[src/rtl/aes_spi_arbiter.sv]
// rtl/aes_spi_arbiter.sv - round-robin arbiter sharing one MOSI link between AES cipher and inverse-cipher slaves
// Serialises block then key (MSB first), idles a turnaround gap, then shifts in a 128-bit result.
module aes_spi_arbiter #(
  parameter int DATA_W = 128,
  parameter int KEY_W  = 256,
  parameter int GAP    = 4
) (
  input  logic              clk,
  input  logic              rst,
  input  logic              req_enc,
  input  logic              req_dec,
  input  logic [DATA_W-1:0] enc_data,
  input  logic [DATA_W-1:0] dec_data,
  input  logic [KEY_W-1:0]  key,
  input  logic [1:0]        nk_val,
  input  logic              miso_enc,
  input  logic              miso_dec,
  output logic              gnt_enc,
  output logic              gnt_dec,
  output logic              busy,
  output logic              mosi,
  output logic              cs_enc_n,
  output logic              cs_dec_n,
  output logic [DATA_W-1:0] result,
  output logic              done_enc,
  output logic              done_dec
);

  localparam int CNT_W = $clog2(DATA_W + KEY_W + GAP + 1);
  localparam logic [CNT_W-1:0] DATA_LAST = CNT_W'(DATA_W - 1);
  localparam logic [CNT_W-1:0] GAP_LAST  = CNT_W'(GAP - 1);

  typedef enum logic [2:0] {S_IDLE, S_DATA, S_KEY, S_GAP, S_RECV, S_DONE} state_t;

  state_t             state, state_d;
  logic [CNT_W-1:0]   cnt, cnt_d;
  logic [CNT_W-1:0]   key_bits, key_bits_d;
  logic [DATA_W-1:0]  data_sr, data_sr_d;
  logic [KEY_W-1:0]   key_sr, key_sr_d;
  logic [DATA_W-1:0]  rx_sr, rx_sr_d;
  logic               sel_dec, sel_dec_d;
  logic               prio_dec, prio_dec_d;
  logic [DATA_W-1:0]  result_d;
  logic               mosi_d, cs_enc_n_d, cs_dec_n_d, busy_d;
  logic               gnt_enc_d, gnt_dec_d, done_enc_d, done_dec_d;

  logic               pick_dec;
  logic               miso_sel;
  logic [DATA_W-1:0]  frame_data;
  logic [CNT_W-1:0]   nk_bits;

  // Decrypt wins only when alone or when the pointer favours it.
  assign pick_dec   = req_dec & (~req_enc | prio_dec);
  assign frame_data = pick_dec ? dec_data : enc_data;
  assign miso_sel   = sel_dec ? miso_dec : miso_enc;

  always_comb begin
    case (nk_val)
      2'b00:   nk_bits = CNT_W'(32 * 4);
      2'b01:   nk_bits = CNT_W'(32 * 6);
      default: nk_bits = CNT_W'(32 * 8);
    endcase
  end

  always_comb begin
    state_d    = state;
    cnt_d      = cnt;
    key_bits_d = key_bits;
    data_sr_d  = data_sr;
    key_sr_d   = key_sr;
    rx_sr_d    = rx_sr;
    sel_dec_d  = sel_dec;
    prio_dec_d = prio_dec;
    result_d   = result;
    mosi_d     = 1'b0;
    cs_enc_n_d = cs_enc_n;
    cs_dec_n_d = cs_dec_n;
    busy_d     = busy;
    gnt_enc_d  = 1'b0;
    gnt_dec_d  = 1'b0;
    done_enc_d = 1'b0;
    done_dec_d = 1'b0;

    case (state)
      S_IDLE: begin
        busy_d     = 1'b0;
        cs_enc_n_d = 1'b1;
        cs_dec_n_d = 1'b1;
        if (req_enc || req_dec) begin
          if (req_enc && req_dec) prio_dec_d = ~prio_dec;
          sel_dec_d  = pick_dec;
          gnt_enc_d  = ~pick_dec;
          gnt_dec_d  = pick_dec;
          cs_enc_n_d = pick_dec;
          cs_dec_n_d = ~pick_dec;
          busy_d     = 1'b1;
          mosi_d     = frame_data[DATA_W-1];
          data_sr_d  = frame_data << 1;
          key_sr_d   = key;
          key_bits_d = nk_bits;
          cnt_d      = CNT_W'(1);
          state_d    = S_DATA;
        end
      end
      S_DATA: begin
        mosi_d    = data_sr[DATA_W-1];
        data_sr_d = data_sr << 1;
        cnt_d     = cnt + 1'b1;
        if (cnt == DATA_LAST) begin
          cnt_d   = '0;
          state_d = S_KEY;
        end
      end
      S_KEY: begin
        mosi_d   = key_sr[KEY_W-1];
        key_sr_d = key_sr << 1;
        cnt_d    = cnt + 1'b1;
        if (cnt == key_bits - 1'b1) begin
          cnt_d   = '0;
          state_d = S_GAP;
        end
      end
      S_GAP: begin
        cnt_d = cnt + 1'b1;
        if (cnt == GAP_LAST) begin
          cnt_d   = '0;
          state_d = S_RECV;
        end
      end
      S_RECV: begin
        rx_sr_d = {rx_sr[DATA_W-2:0], miso_sel};
        cnt_d   = cnt + 1'b1;
        if (cnt == DATA_LAST) begin
          cnt_d   = '0;
          state_d = S_DONE;
        end
      end
      S_DONE: begin
        // busy stays high through the done cycle and drops on the next IDLE edge
        result_d   = rx_sr;
        done_enc_d = ~sel_dec;
        done_dec_d = sel_dec;
        cs_enc_n_d = 1'b1;
        cs_dec_n_d = 1'b1;
        state_d    = S_IDLE;
      end
      default: state_d = S_IDLE;
    endcase
  end

  always_ff @(posedge clk or posedge rst) begin
    if (rst) begin
      state    <= S_IDLE;
      cnt      <= '0;
      key_bits <= '0;
      data_sr  <= '0;
      key_sr   <= '0;
      rx_sr    <= '0;
      sel_dec  <= 1'b0;
      prio_dec <= 1'b0;
      result   <= '0;
      mosi     <= 1'b0;
      cs_enc_n <= 1'b1;
      cs_dec_n <= 1'b1;
      busy     <= 1'b0;
      gnt_enc  <= 1'b0;
      gnt_dec  <= 1'b0;
      done_enc <= 1'b0;
      done_dec <= 1'b0;
    end else begin
      state    <= state_d;
      cnt      <= cnt_d;
      key_bits <= key_bits_d;
      data_sr  <= data_sr_d;
      key_sr   <= key_sr_d;
      rx_sr    <= rx_sr_d;
      sel_dec  <= sel_dec_d;
      prio_dec <= prio_dec_d;
      result   <= result_d;
      mosi     <= mosi_d;
      cs_enc_n <= cs_enc_n_d;
      cs_dec_n <= cs_dec_n_d;
      busy     <= busy_d;
      gnt_enc  <= gnt_enc_d;
      gnt_dec  <= gnt_dec_d;
      done_enc <= done_enc_d;
      done_dec <= done_dec_d;
    end
  end

endmodule
[config.mk]
export PLATFORM = asap7
export DESIGN_NAME = aes_spi_arbiter
export DESIGN_NICKNAME = d
export VERILOG_FILES = /design/src/rtl/aes_spi_arbiter.sv
export SDC_FILE = /design/constraint.sdc
export NUM_CORES = 1
export LEC_CHECK = 0
export BUFFER_PORTS_ARGS = -buffer_cell BUFx2_ASAP7_75t_R
export CORE_UTILIZATION = 40
export CORNER = TC
export DETAILED_ROUTE_END_ITERATION = 6
export PLACE_DENSITY = 0.71
export SLEW_MARGIN = 20
export SYNTH_ARGS = -nofsm -noshare
export SYNTH_HDL_FRONTEND = slang
export SYNTH_SLANG_ARGS = --single-unit
[constraint.sdc]
# times in ps, capacitances in fF
create_clock -name clk -period 2750 [get_ports clk]
set_clock_uncertainty 15 [all_clocks]
set_input_delay 275 -clock clk [delete_from_list [all_inputs] [get_ports clk]]
set_output_delay 275 -clock clk [all_outputs]
set_load 0.5 [all_outputs]
==> results of run 1 <==
[synth_stat cells]
master	count	area (um^2)
DFFASRHQNx1	664	252
NAND2x1	397	34.7
AOI21x1	389	45.4
AND2x2	262	22.9
OA211x2	260	30.3
AO21x1	247	21.6
BUFx2	209	15.2
INVx1	147	6.43
OA21x2	133	13.6
OAI22x1	126	18.4
BUFx3	16	1.40
AO21x2	15	1.53
BUFx6f	14	2.04
OR3x1	13	1.14
AND3x1	11	0.962
NOR2x1	7	0.612
OR2x2	6	0.525
BUFx5	4	0.467
OAI21x1	4	0.467
XNOR2x2	4	0.642
BUFx12f	3	0.787
INVx2	3	0.175
AO22x1	2	0.262
AOI211x1	2	0.350
BUFx4f	2	0.233
OR4x1	2	0.204
AND4x1	1	0.102
AND5x1	1	0.117
AO221x1	1	0.146
NAND2x2	1	0.146
OA22x2	1	0.146
OR5x1	1	0.117
TIEHIx1	1	0.0437
[kinds of logic after synthesis]
group	after synthesis	synth area share, %
AO/OA/AOI/OAI	1180	27.9
AND/OR/NAND/NOR	702	13.0
flip-flops	664	53.2
buffers and inverters	398	5.66
XOR/XNOR	4	0.136
other	1	0.00925
[flip-flops by register name, summed over array words and instances, names as in the netlist]
name	cells
prio_dec	1
cnt	9
result	128
done_dec	1
done_enc	1
gnt_enc	1
cs_enc_n	1
key_bits	3
cs_dec_n	1
rx_sr	128
state	3
key_sr	256
mosi	1
gnt_dec	1
sel_dec	1
data_sr	127
busy	1
[layer usage]
layer  part of all wire [%]  vias to the layer above
M6                        0                        0
M3                       47                     1976
M7                        0                        -
M1                        -                    11700
M5                      5.8                        4
M4                       11                      469
M2                       36                    18300
[cells in the final DEF, fill, tap and decap left out, types with 2 or more instances in the layout]
master and count:
AO22x1 2, INVx1 146, INVx2 3, OR4x1 2
DFFASRHQNx1 664, AND2x2 262, NAND2x1 397, BUFx6f 14
INVx8 2, AOI21x1 389, BUFx3 9, AO21x2 16
AO21x1 246, OAI22x1 126, NOR2x1 6, TIEHIx1 664
INVx5 3, AND3x1 11, OAI21x1 4, OR3x1 13
OA211x2 260, OA21x2 133, AOI211x1 2, BUFx10 12
XNOR2x2 4, BUFx2 661, INVx4 2, INVx3 3
OR2x2 6, BUFx8 13, BUFx16f 35, BUFx24 13
[metrics by stage]
stage               instances  utilization (%)
finish                   4451             48.0
global route             4451             48.0
CTS                      4433             47.4
detailed placement       4363             46.1
global placement         4363             46.1
floorplan                3612                -
[final timing paths]
| check | slack (ps) | from | depth (start not counted) | end |
|---|---|---|---|---|
| worst max-delay path | 2005 | req_enc | 7 | key_sr[243]$_DFFE_PP0P_ |
| worst min-delay path | 32 | key_sr[28]$_DFFE_PP0P_ | 1 | key_sr[29]$_DFFE_PP0P_ |
| worst max register to register | 2066 | state[0]$_DFFE_PP0P_ | 8 | key_sr[212]$_DFFE_PP0P_ |
| worst min register to register | 32 | key_sr[28]$_DFFE_PP0P_ | 1 | key_sr[29]$_DFFE_PP0P_ |
| max in group asynchronous | 2102 | rst | 6 | data_sr[104]$_DFFE_PP0P_ |
| min in group asynchronous | 170 | rst | 2 | key_sr[79]$_DFFE_PP0P_ |
[layout make-up]
class                           instances  area (um^2)
Tap cell                              318         9.27
Inverter                              150         6.71
Multi-Input combinational cell       1886          194
Sequential cell                       664          252
Tie cell                              664         29.0
Clock buffer                           59         14.8
Timing Repair Buffer                  699         58.1
Clock inverter                         11         1.40
Fill cell                            5790          612
[worst max-delay path, delay by kind of cell]
kind | cells | cell delay (ps)
AOI/OAI and AO/OA | 2 | 111
buffers and inverters | 3 | 182
and+or+nand+nor | 2 | 99
[report_power, final]
group / leakage [nW] / total [W] / switching [W] / internal (W)
Clock: 24.3 / 0.000218 / 0.000103 / 0.000115
Sequential: 118 / 0.000601 / 0.000109 / 0.000492
Combinational: 247 / 0.000549 / 0.000268 / 0.000281
==> flow_summary.toml, run 1 <==
[clocking]
numCtsBuffers = 38
cts_tree = "built"
clock_sinks = 664
cts_hold_buf = 0
clk_latency_ps = 100
clockRootBuffer = "BUFx8"
cts_resized = 0
htree_levels = 2
cts.clk_slew.worst_paths_ps = 20
clockBufferDepth = 3
postCtsSetupBuffers = 0

[worst_setup_path]
worstSetupPathType = "in2reg"
crit_required_ps = 2805
cp-end-kind = "flop"
crit_chain = "BUFx2, NOR2x1, NOR2x2, BUFx3, BUFx10, OA211x2, AOI21x1"
cp_max_fo = 169
slowest_delay_ps = 95
cp.arrival_ps = 799
cp_slowest_cell = "OA211x2"
startpoint_type = "primary input"

[die]
top_level_ports = 656
rows = 127
core_um2 = 1180
fp.dieArea_um2 = 1320
start_util_pct = 40.2
die_h_um = 36.4
fp.dieW_um = 36.4

[global_routing]
grt_pass1_wl_um = 15700
grt_max_degree = 260
grtUsagem4_pct = 3.17
first_global_vias = 29000
grt_busiest_layer = "M2"
use_m2_pct = 21.6
grt_overflow = 0
gr-usage-m3_pct = 17.4
track_usage_pct = 9.12

[route]
wl_m2_um = 3720
wl_per_cell_um = 2.32
wl_m4_um = 1120
drt-initial-drc-count = 1138
drcViolationCount = 0
wl_um = 10300
viasPerCell = 7.31
via_count = 32500
drt_first_pass_iters = 4
dr_wl_m3_um = 4860
antenna_left = 0

[sta]
worst_slew_pin_slew_ps = 372
fin_setup_tns_ps = 0
worst_hold_slack_ps = 31.7
fmax_mhz = 1340
finalHoldViolations = 0
post-route-period-util_pct = 27.1
period_minus_slack_ps = 745
rsz0062_at_grt = "false"
setup_slack_ps = 2005
drv_slew = 61
slew_headroom_pct = -16.4
finalSetupViolCount = 0

[place]
dp_slack_ps = 1969
routabilityCongestion = 0.587
port-buffer-count = 655
placed_cell_area_um2 = 543
place_hpwl_um = 7220

[final_layout]
stdcell_area_um2 = 565
n_antenna_cell = 0
drive_gt1_share_pct = 35.3
nets = 4623
synthToLayoutAreaGrowth_pct = 19.6

[synthesis]
ys_types = 33
netlist_instances = 2949
yosysWarningCount = 1
ys_ff_latch = 664
yosysSeqAreaShare_pct = 53.2
synth_area_um2 = 473
synth.avg_cell_area_um2 = 0.160

[worst_hold_path]
hold_path_class = "reg2reg"

[power_and_ir_drop]
power.density_nw_per_um2 = 2420
vdd_drop_max_mv = 0.866
p_leak_nw = 388
power_w = 0.00137

[status]
status = "complete, but fails checks"
violations = "slew limit"

[run]
drv_cap = 0
(Power assumes the default switching activity.)
==> run 2, diff against run 1 <==
==> constraint.sdc (replaced) <==
# times in ps, capacitances in fF
create_clock -name clk -period 660 [get_ports clk]
set_clock_uncertainty 15 [all_clocks]
set_input_delay 66 -clock clk [delete_from_list [all_inputs] [get_ports clk]]
set_output_delay 66 -clock clk [all_outputs]
set_load 0.5 [all_outputs]
==> run 2 against run 1 <==
Compared with the run above: the run now ends clean; final area is 5.4% higher; power grew to 4.2 times the previous value; critical endpoint is now data_sr[69]$_DFFE_PP0P_; hold slack got worse by 24 ps; die area stayed put; final cell count increased by 10%; clock-buffer cell count down 9; critical path depth fell by 1; clock power grew to 4.0 times the previous value; global-route usage is 0.66 points higher; sequential share of layout area down 2.3 points.
==> flow_summary.toml, run 2 (synthesis results as in run 1) <==
[place]
routabilityCongestion = 0.585
port-buffer-count = 655
dp_slack_ps = 228
place_hpwl_um = 7480
placed_cell_area_um2 = 546

[sta]
period_minus_slack_ps = 479
finalSetupViolCount = 0
fmax_mhz = 2090
slew_headroom_pct = 9.02
drv_slew = 0
worst_slew_pin_slew_ps = 291
worst_hold_slack_ps = 8.20
finalHoldViolations = 0
post-route-period-util_pct = 72.6
setup_slack_ps = 181
rsz0062_at_grt = "false"
fin_setup_tns_ps = 0

[power_and_ir_drop]
p_leak_nw = 412
vdd_drop_max_mv = 3.81
power.density_nw_per_um2 = 9530
power_w = 0.00568

[worst_setup_path]
r2r_cells = 6
worstSetupPathType = "reg2reg"
cp.arrival_ps = 537
cp_max_fo = 73
timing.rr.end = "data_sr[69]$_DFFE_PP0P_"
cp-end-kind = "flop"
startpoint_type = "flop"
crit_required_ps = 718
r2r_start = "state[2]$_DFFE_PP0P_"
reg2reg_setup_slack_ps = 181

[global_routing]
grt_overflow = 0
grt_max_degree = 135
grt_pass1_wl_um = 17000
first_global_vias = 31700
track_usage_pct = 9.78

[route]
viasPerCell = 7.09
drcViolationCount = 0
drt_first_pass_iters = 4
wl_um = 10900
antenna_left = 0
wl_per_cell_um = 2.22
via_count = 34800
drt-initial-drc-count = 1099

[die]
die_h_um = 36.4
fp.dieW_um = 36.4
rows = 127
core_um2 = 1180
fp.dieArea_um2 = 1320
top_level_ports = 656
start_util_pct = 40.2

[clocking]
htree_levels = 2
cts_tree = "built"
clockBufferDepth = 3
postCtsSetupBuffers = 0
numCtsBuffers = 38
clk_latency_ps = 99
clockRootBuffer = "BUFx8"
cts.clk_slew.worst_paths_ps = 18
clock_sinks = 664

[final_layout]
largest-register = "key_sr"
n_antenna_cell = 0
nets = 5090
layout_commonest_cell = "BUFx2"
layout_common_cells = "BUFx2, DFFASRHQNx1, TIEHIx1"
fillers = 5564
stdcell_area_um2 = 596
multi_input_area_um2 = 194
synthToLayoutAreaGrowth_pct = 26.1
largest_reg_flops = 256
top_regs = "key_sr (256), result (128), rx_sr (128)"
drive_gt1_share_pct = 41.8
ff_latch_area_um2 = 252

[worst_hold_path]
hold_path_class = "in2reg"
min_from = "dec_data[94]"
hold_depth = 4
hold_path_end = "data_sr[95]$_DFFE_PP0P_"

[run]
drv_cap = 0

[status]
status = "completed"
-- run 2: cell count changes in the layout (fill, tap and decap cells not counted), moves of 2 or more --
cell	change
BUFx6f	+5
BUFx2	+456
INVx3	+4
BUFx8	-6
BUFx24	-9
BUFx16f	-2
INVx8	-2
BUFx3	+14
CKINVDCx6p67	+2
-- run 2: worst max path at each step --
stage	start	end	slack, ps	depth (start not counted)
floorplan	rst	cs_dec_n$_DFFE_PP1P_	66	1
global placement	state[0]$_DFFE_PP0P_	data_sr[62]$_DFFE_PP0P_	235	7
detailed placement	state[0]$_DFFE_PP0P_	data_sr[63]$_DFFE_PP0P_	228	7
finish	state[2]$_DFFE_PP0P_	data_sr[69]$_DFFE_PP0P_	181	6
CTS	state[0]$_DFFE_PP0P_	data_sr[63]$_DFFE_PP0P_	216	7
global route	state[2]$_DFFE_PP0P_	data_sr[60]$_DFFE_PP0P_	178	7
-- run 2: critical path, stage by stage, from the launching register on --
cell,delay [ps]
DFFASRHQNx1,88
INVx2,27
OR3x1,47
BUFx6f,40
BUFx10,93
OAI22x1,29
AO21x1,23
-- run 2: final cells by class --
class / count / share of cell area (%)
sequential: 664 / 42.2
multi-input combinational: 1886 / 32.6
timing repair buffer: 1166 / 14.9
tie: 664 / 4.87
clock buffer: 50 / 2.24
tap: 318 / 1.56
inverter: 150 / 1.17
clock inverter: 17 / 0.384
-- run 2: layer usage --
layer | wire (um) | vias to the layer above | track usage (%)
M7 | 0 | - | 0
M6 | 0 | 0 | 0
M5 | 507 | 0 | 2.62
M4 | 1180 | 455 | 2.76
M3 | 5310 | 2285 | 19.6
M2 | 3890 | 19400 | 23.2
M1 | - | 12700 | -
-- run 2: per-stage QoR --
| stage | cells | util (%) |
|---|---|---|
| 3_3_place_gp | 4385 | 46.3 |
| 3_5_place_dp | 4387 | 46.3 |
| 2_1_floorplan | 3612 | - |
| 5_1_grt | 4915 | 50.6 |
| 6_report | 4915 | 50.6 |
| 4_1_cts | 4912 | 50.5 |
-- run 2: what timing repair did --
| item | in CTS | in global routing |
|---|---|---|
| resized for setup | 0 | 0 |
| hold buffers | 458 | 0 |
| endpoints found under the setup margin | 0 | 0 |
| hold endpoints to repair | 499 | 0 |
-- run 2: power by group --
| part | switching [W] | leakage [nW] | internal, W |
|---|---|---|---|
| sequential | 0.000453 | 118 | 0.00205 |
| combinational | 0.00113 | 272 | 0.00117 |
| clock | 0.000430 | 22.7 | 0.000438 |
==> run 3, diff against run 2 <==
--- a/config.mk
+++ b/config.mk
@@ -9,7 +9,7 @@
 export CORE_UTILIZATION = 40
 export CORNER = TC
 export DETAILED_ROUTE_END_ITERATION = 6
-export PLACE_DENSITY = 0.71
+export PLACE_DENSITY = 0.69
 export SLEW_MARGIN = 20
 export SYNTH_ARGS = -nofsm -noshare
 export SYNTH_HDL_FRONTEND = slang
==> constraint.sdc (replaced) <==
# times in ps, capacitances in fF
create_clock -name clk -period 465 [get_ports clk]
set_clock_uncertainty 15 [all_clocks]
set_input_delay 46.5 -clock clk [delete_from_list [all_inputs] [get_ports clk]]
set_output_delay 46.5 -clock clk [all_outputs]
set_load 0.5 [all_outputs]
==> run 3 against run 2 <==
Compared with the run above: the flow now finishes with violations (setup timing); non-clock buffer count grew 736; final cell count grew 15%; combinational power grew 58%; critical endpoint is now key_sr[94]$_DFFE_PP0P_.
==> flow_summary.toml, run 3 (synthesis results as in run 1) <==
[die]
fp.dieArea_um2 = 1320
start_util_pct = 40.2
rows = 127
core_um2 = 1180
top_level_ports = 656
fp.dieW_um = 36.4
die_h_um = 36.4

[final_layout]
post-route-util_pct = 55.2
largest-register = "key_sr"
largest_reg_flops = 256
layout_commonest_cell = "BUFx2"
ff_latch_area_um2 = 252
top_regs = "key_sr (256), result (128), rx_sr (128)"
nets = 5827
layout_common_cells = "BUFx2, DFFASRHQNx1, TIEHIx1"
n_antenna_cell = 0
final_cells = 5655
drive_gt1_share_pct = 49.9
multi_input_area_um2 = 194
fillers = 5405
synthToLayoutAreaGrowth_pct = 37.6

[worst_setup_path]
startpoint_type = "flop"
cp.arrival_ps = 551
cp-end-kind = "flop"
cp_max_fo = 121
crit_required_ps = 520
worstSetupPathType = "reg2reg"

[clocking]
clk_latency_ps = 102
numCtsBuffers = 39
cts.clk_slew.worst_paths_ps = 22
clockBufferDepth = 3
clockRootBuffer = "BUFx8"
cts_tree = "built"
clock_sinks = 664
htree_levels = 2

[sta]
post-route-period-util_pct = 107
setup_slack_ps = -30.9
worst_slew_pin_slew_ps = 310
fmax_mhz = 2020
finalSetupViolCount = 34
finalHoldViolations = 0
drv_slew = 0
worst_hold_slack_ps = 6.05
period_minus_slack_ps = 496
slew_headroom_pct = 3.14

[run]
drv_cap = 0

[route]
wl_per_cell_um = 2.08
wl_m2_um = 4010
viasPerCell = 6.83
drt_first_pass_iters = 7
drcViolationCount = 0
wl_um = 11700
wl_m4_um = 1250
drt-initial-drc-count = 1085
via_count = 38600
antenna_left = 0
dr_wl_m3_um = 5950

[global_routing]
first_global_vias = 34600
grt_max_degree = 147
grt_overflow = 0
grt_pass1_wl_um = 17700
track_usage_pct = 10.2

[power_and_ir_drop]
vdd_drop_max_mv = 5.28
power.density_nw_per_um2 = 13100
power_w = 0.00850
p_leak_nw = 474

[status]
violations = "setup timing"
status = "complete, but fails checks"

[place]
dp_cells = 4407
dp_slack_ps = 63.4
routabilityCongestion = 0.570
port-buffer-count = 655
place_hpwl_um = 7590

[worst_hold_path]
hold_path_class = "in2reg"
run 3: cell types whose count changed in the layout (fill, tap and decap cells not counted), moves of 2 or more:
cell / delta
BUFx10: -4
BUFx3: +24
INVx3: -2
BUFx2: +720
CKINVDCx10: +2
CKINVDCx6p67: -2
BUFx16f: +2
run 3: routing by layer:
layer	global-route usage [%]	part of all wire [%]	vias up
M1	-	-	14100
M2	23.4	34	21200
M3	21.0	51	2782
M4	2.66	11	489
M5	2.76	4.5	4
M6	0	0.0085	4
M7	0	0.068	-
run 3: through the flow:
| step | setup TNS [ps] | instance area [um^2] |
|---|---|---|
| CTS | 0 | 629 |
| detailed placement | 0 | 547 |
| floorplan | 0 | 502 |
| global route | -5.57 | 651 |
| finish | -619 | 651 |
| global placement | 0 | 547 |
run 3: layout make-up:
type / count / share of cell area (%)
well taps: 318 / 1.43
clock buffers: 56 / 2.21
multi-input cells: 1886 / 29.9
tie cells: 664 / 4.46
inverters: 150 / 1.09
repair buffers: 1902 / 21.9
clock inverters: 15 / 0.370
flip-flops and latches: 664 / 38.7
run 3: worst max-delay path, cell delays in order, from the launching register on:
cell and delay [ps]:
DFFASRHQNx1 87, INVx2 26, OR3x1 48, NOR2x2 28, BUFx24 32, BUFx24 27
NAND2x1 20, BUFx2 29, OA211x2 38, AOI21x1 17
run 3: timing repair:
action,CTS,global route
resized for setup,0,0
hold buffers,896,279
setup buffers,0,0
endpoints found under the hold margin,563,121
run 3: path summary, 6_finish.rpt:
check | from | endpoint | slack, ps | cells past startpoint
worst max-delay path | state[2]$_DFFE_PP0P_ | key_sr[94]$_DFFE_PP0P_ | -31 | 9
max in group asynchronous | rst | rx_sr[32]$_DFFE_PP0P_ | 216 | 6
worst max register to register | state[2]$_DFFE_PP0P_ | key_sr[94]$_DFFE_PP0P_ | -31 | 9
worst min register to register | key_sr[7]$_DFFE_PP0P_ | key_sr[8]$_DFFE_PP0P_ | 31 | 1
worst min-delay path | dec_data[86] | data_sr[87]$_DFFE_PP0P_ | 6 | 5
min in group asynchronous | rst | key_sr[47]$_DFFE_PP0P_ | 12 | 5
run 3: where the power goes:
part / internal (W) / switching (W) / leakage [nW]
logic: 0.00193 / 0.00171 / 332
clock network: 0.000664 / 0.000627 / 24.3
registers: 0.00291 / 0.000652 / 118
total: 0.00550 / 0.00299 / 474
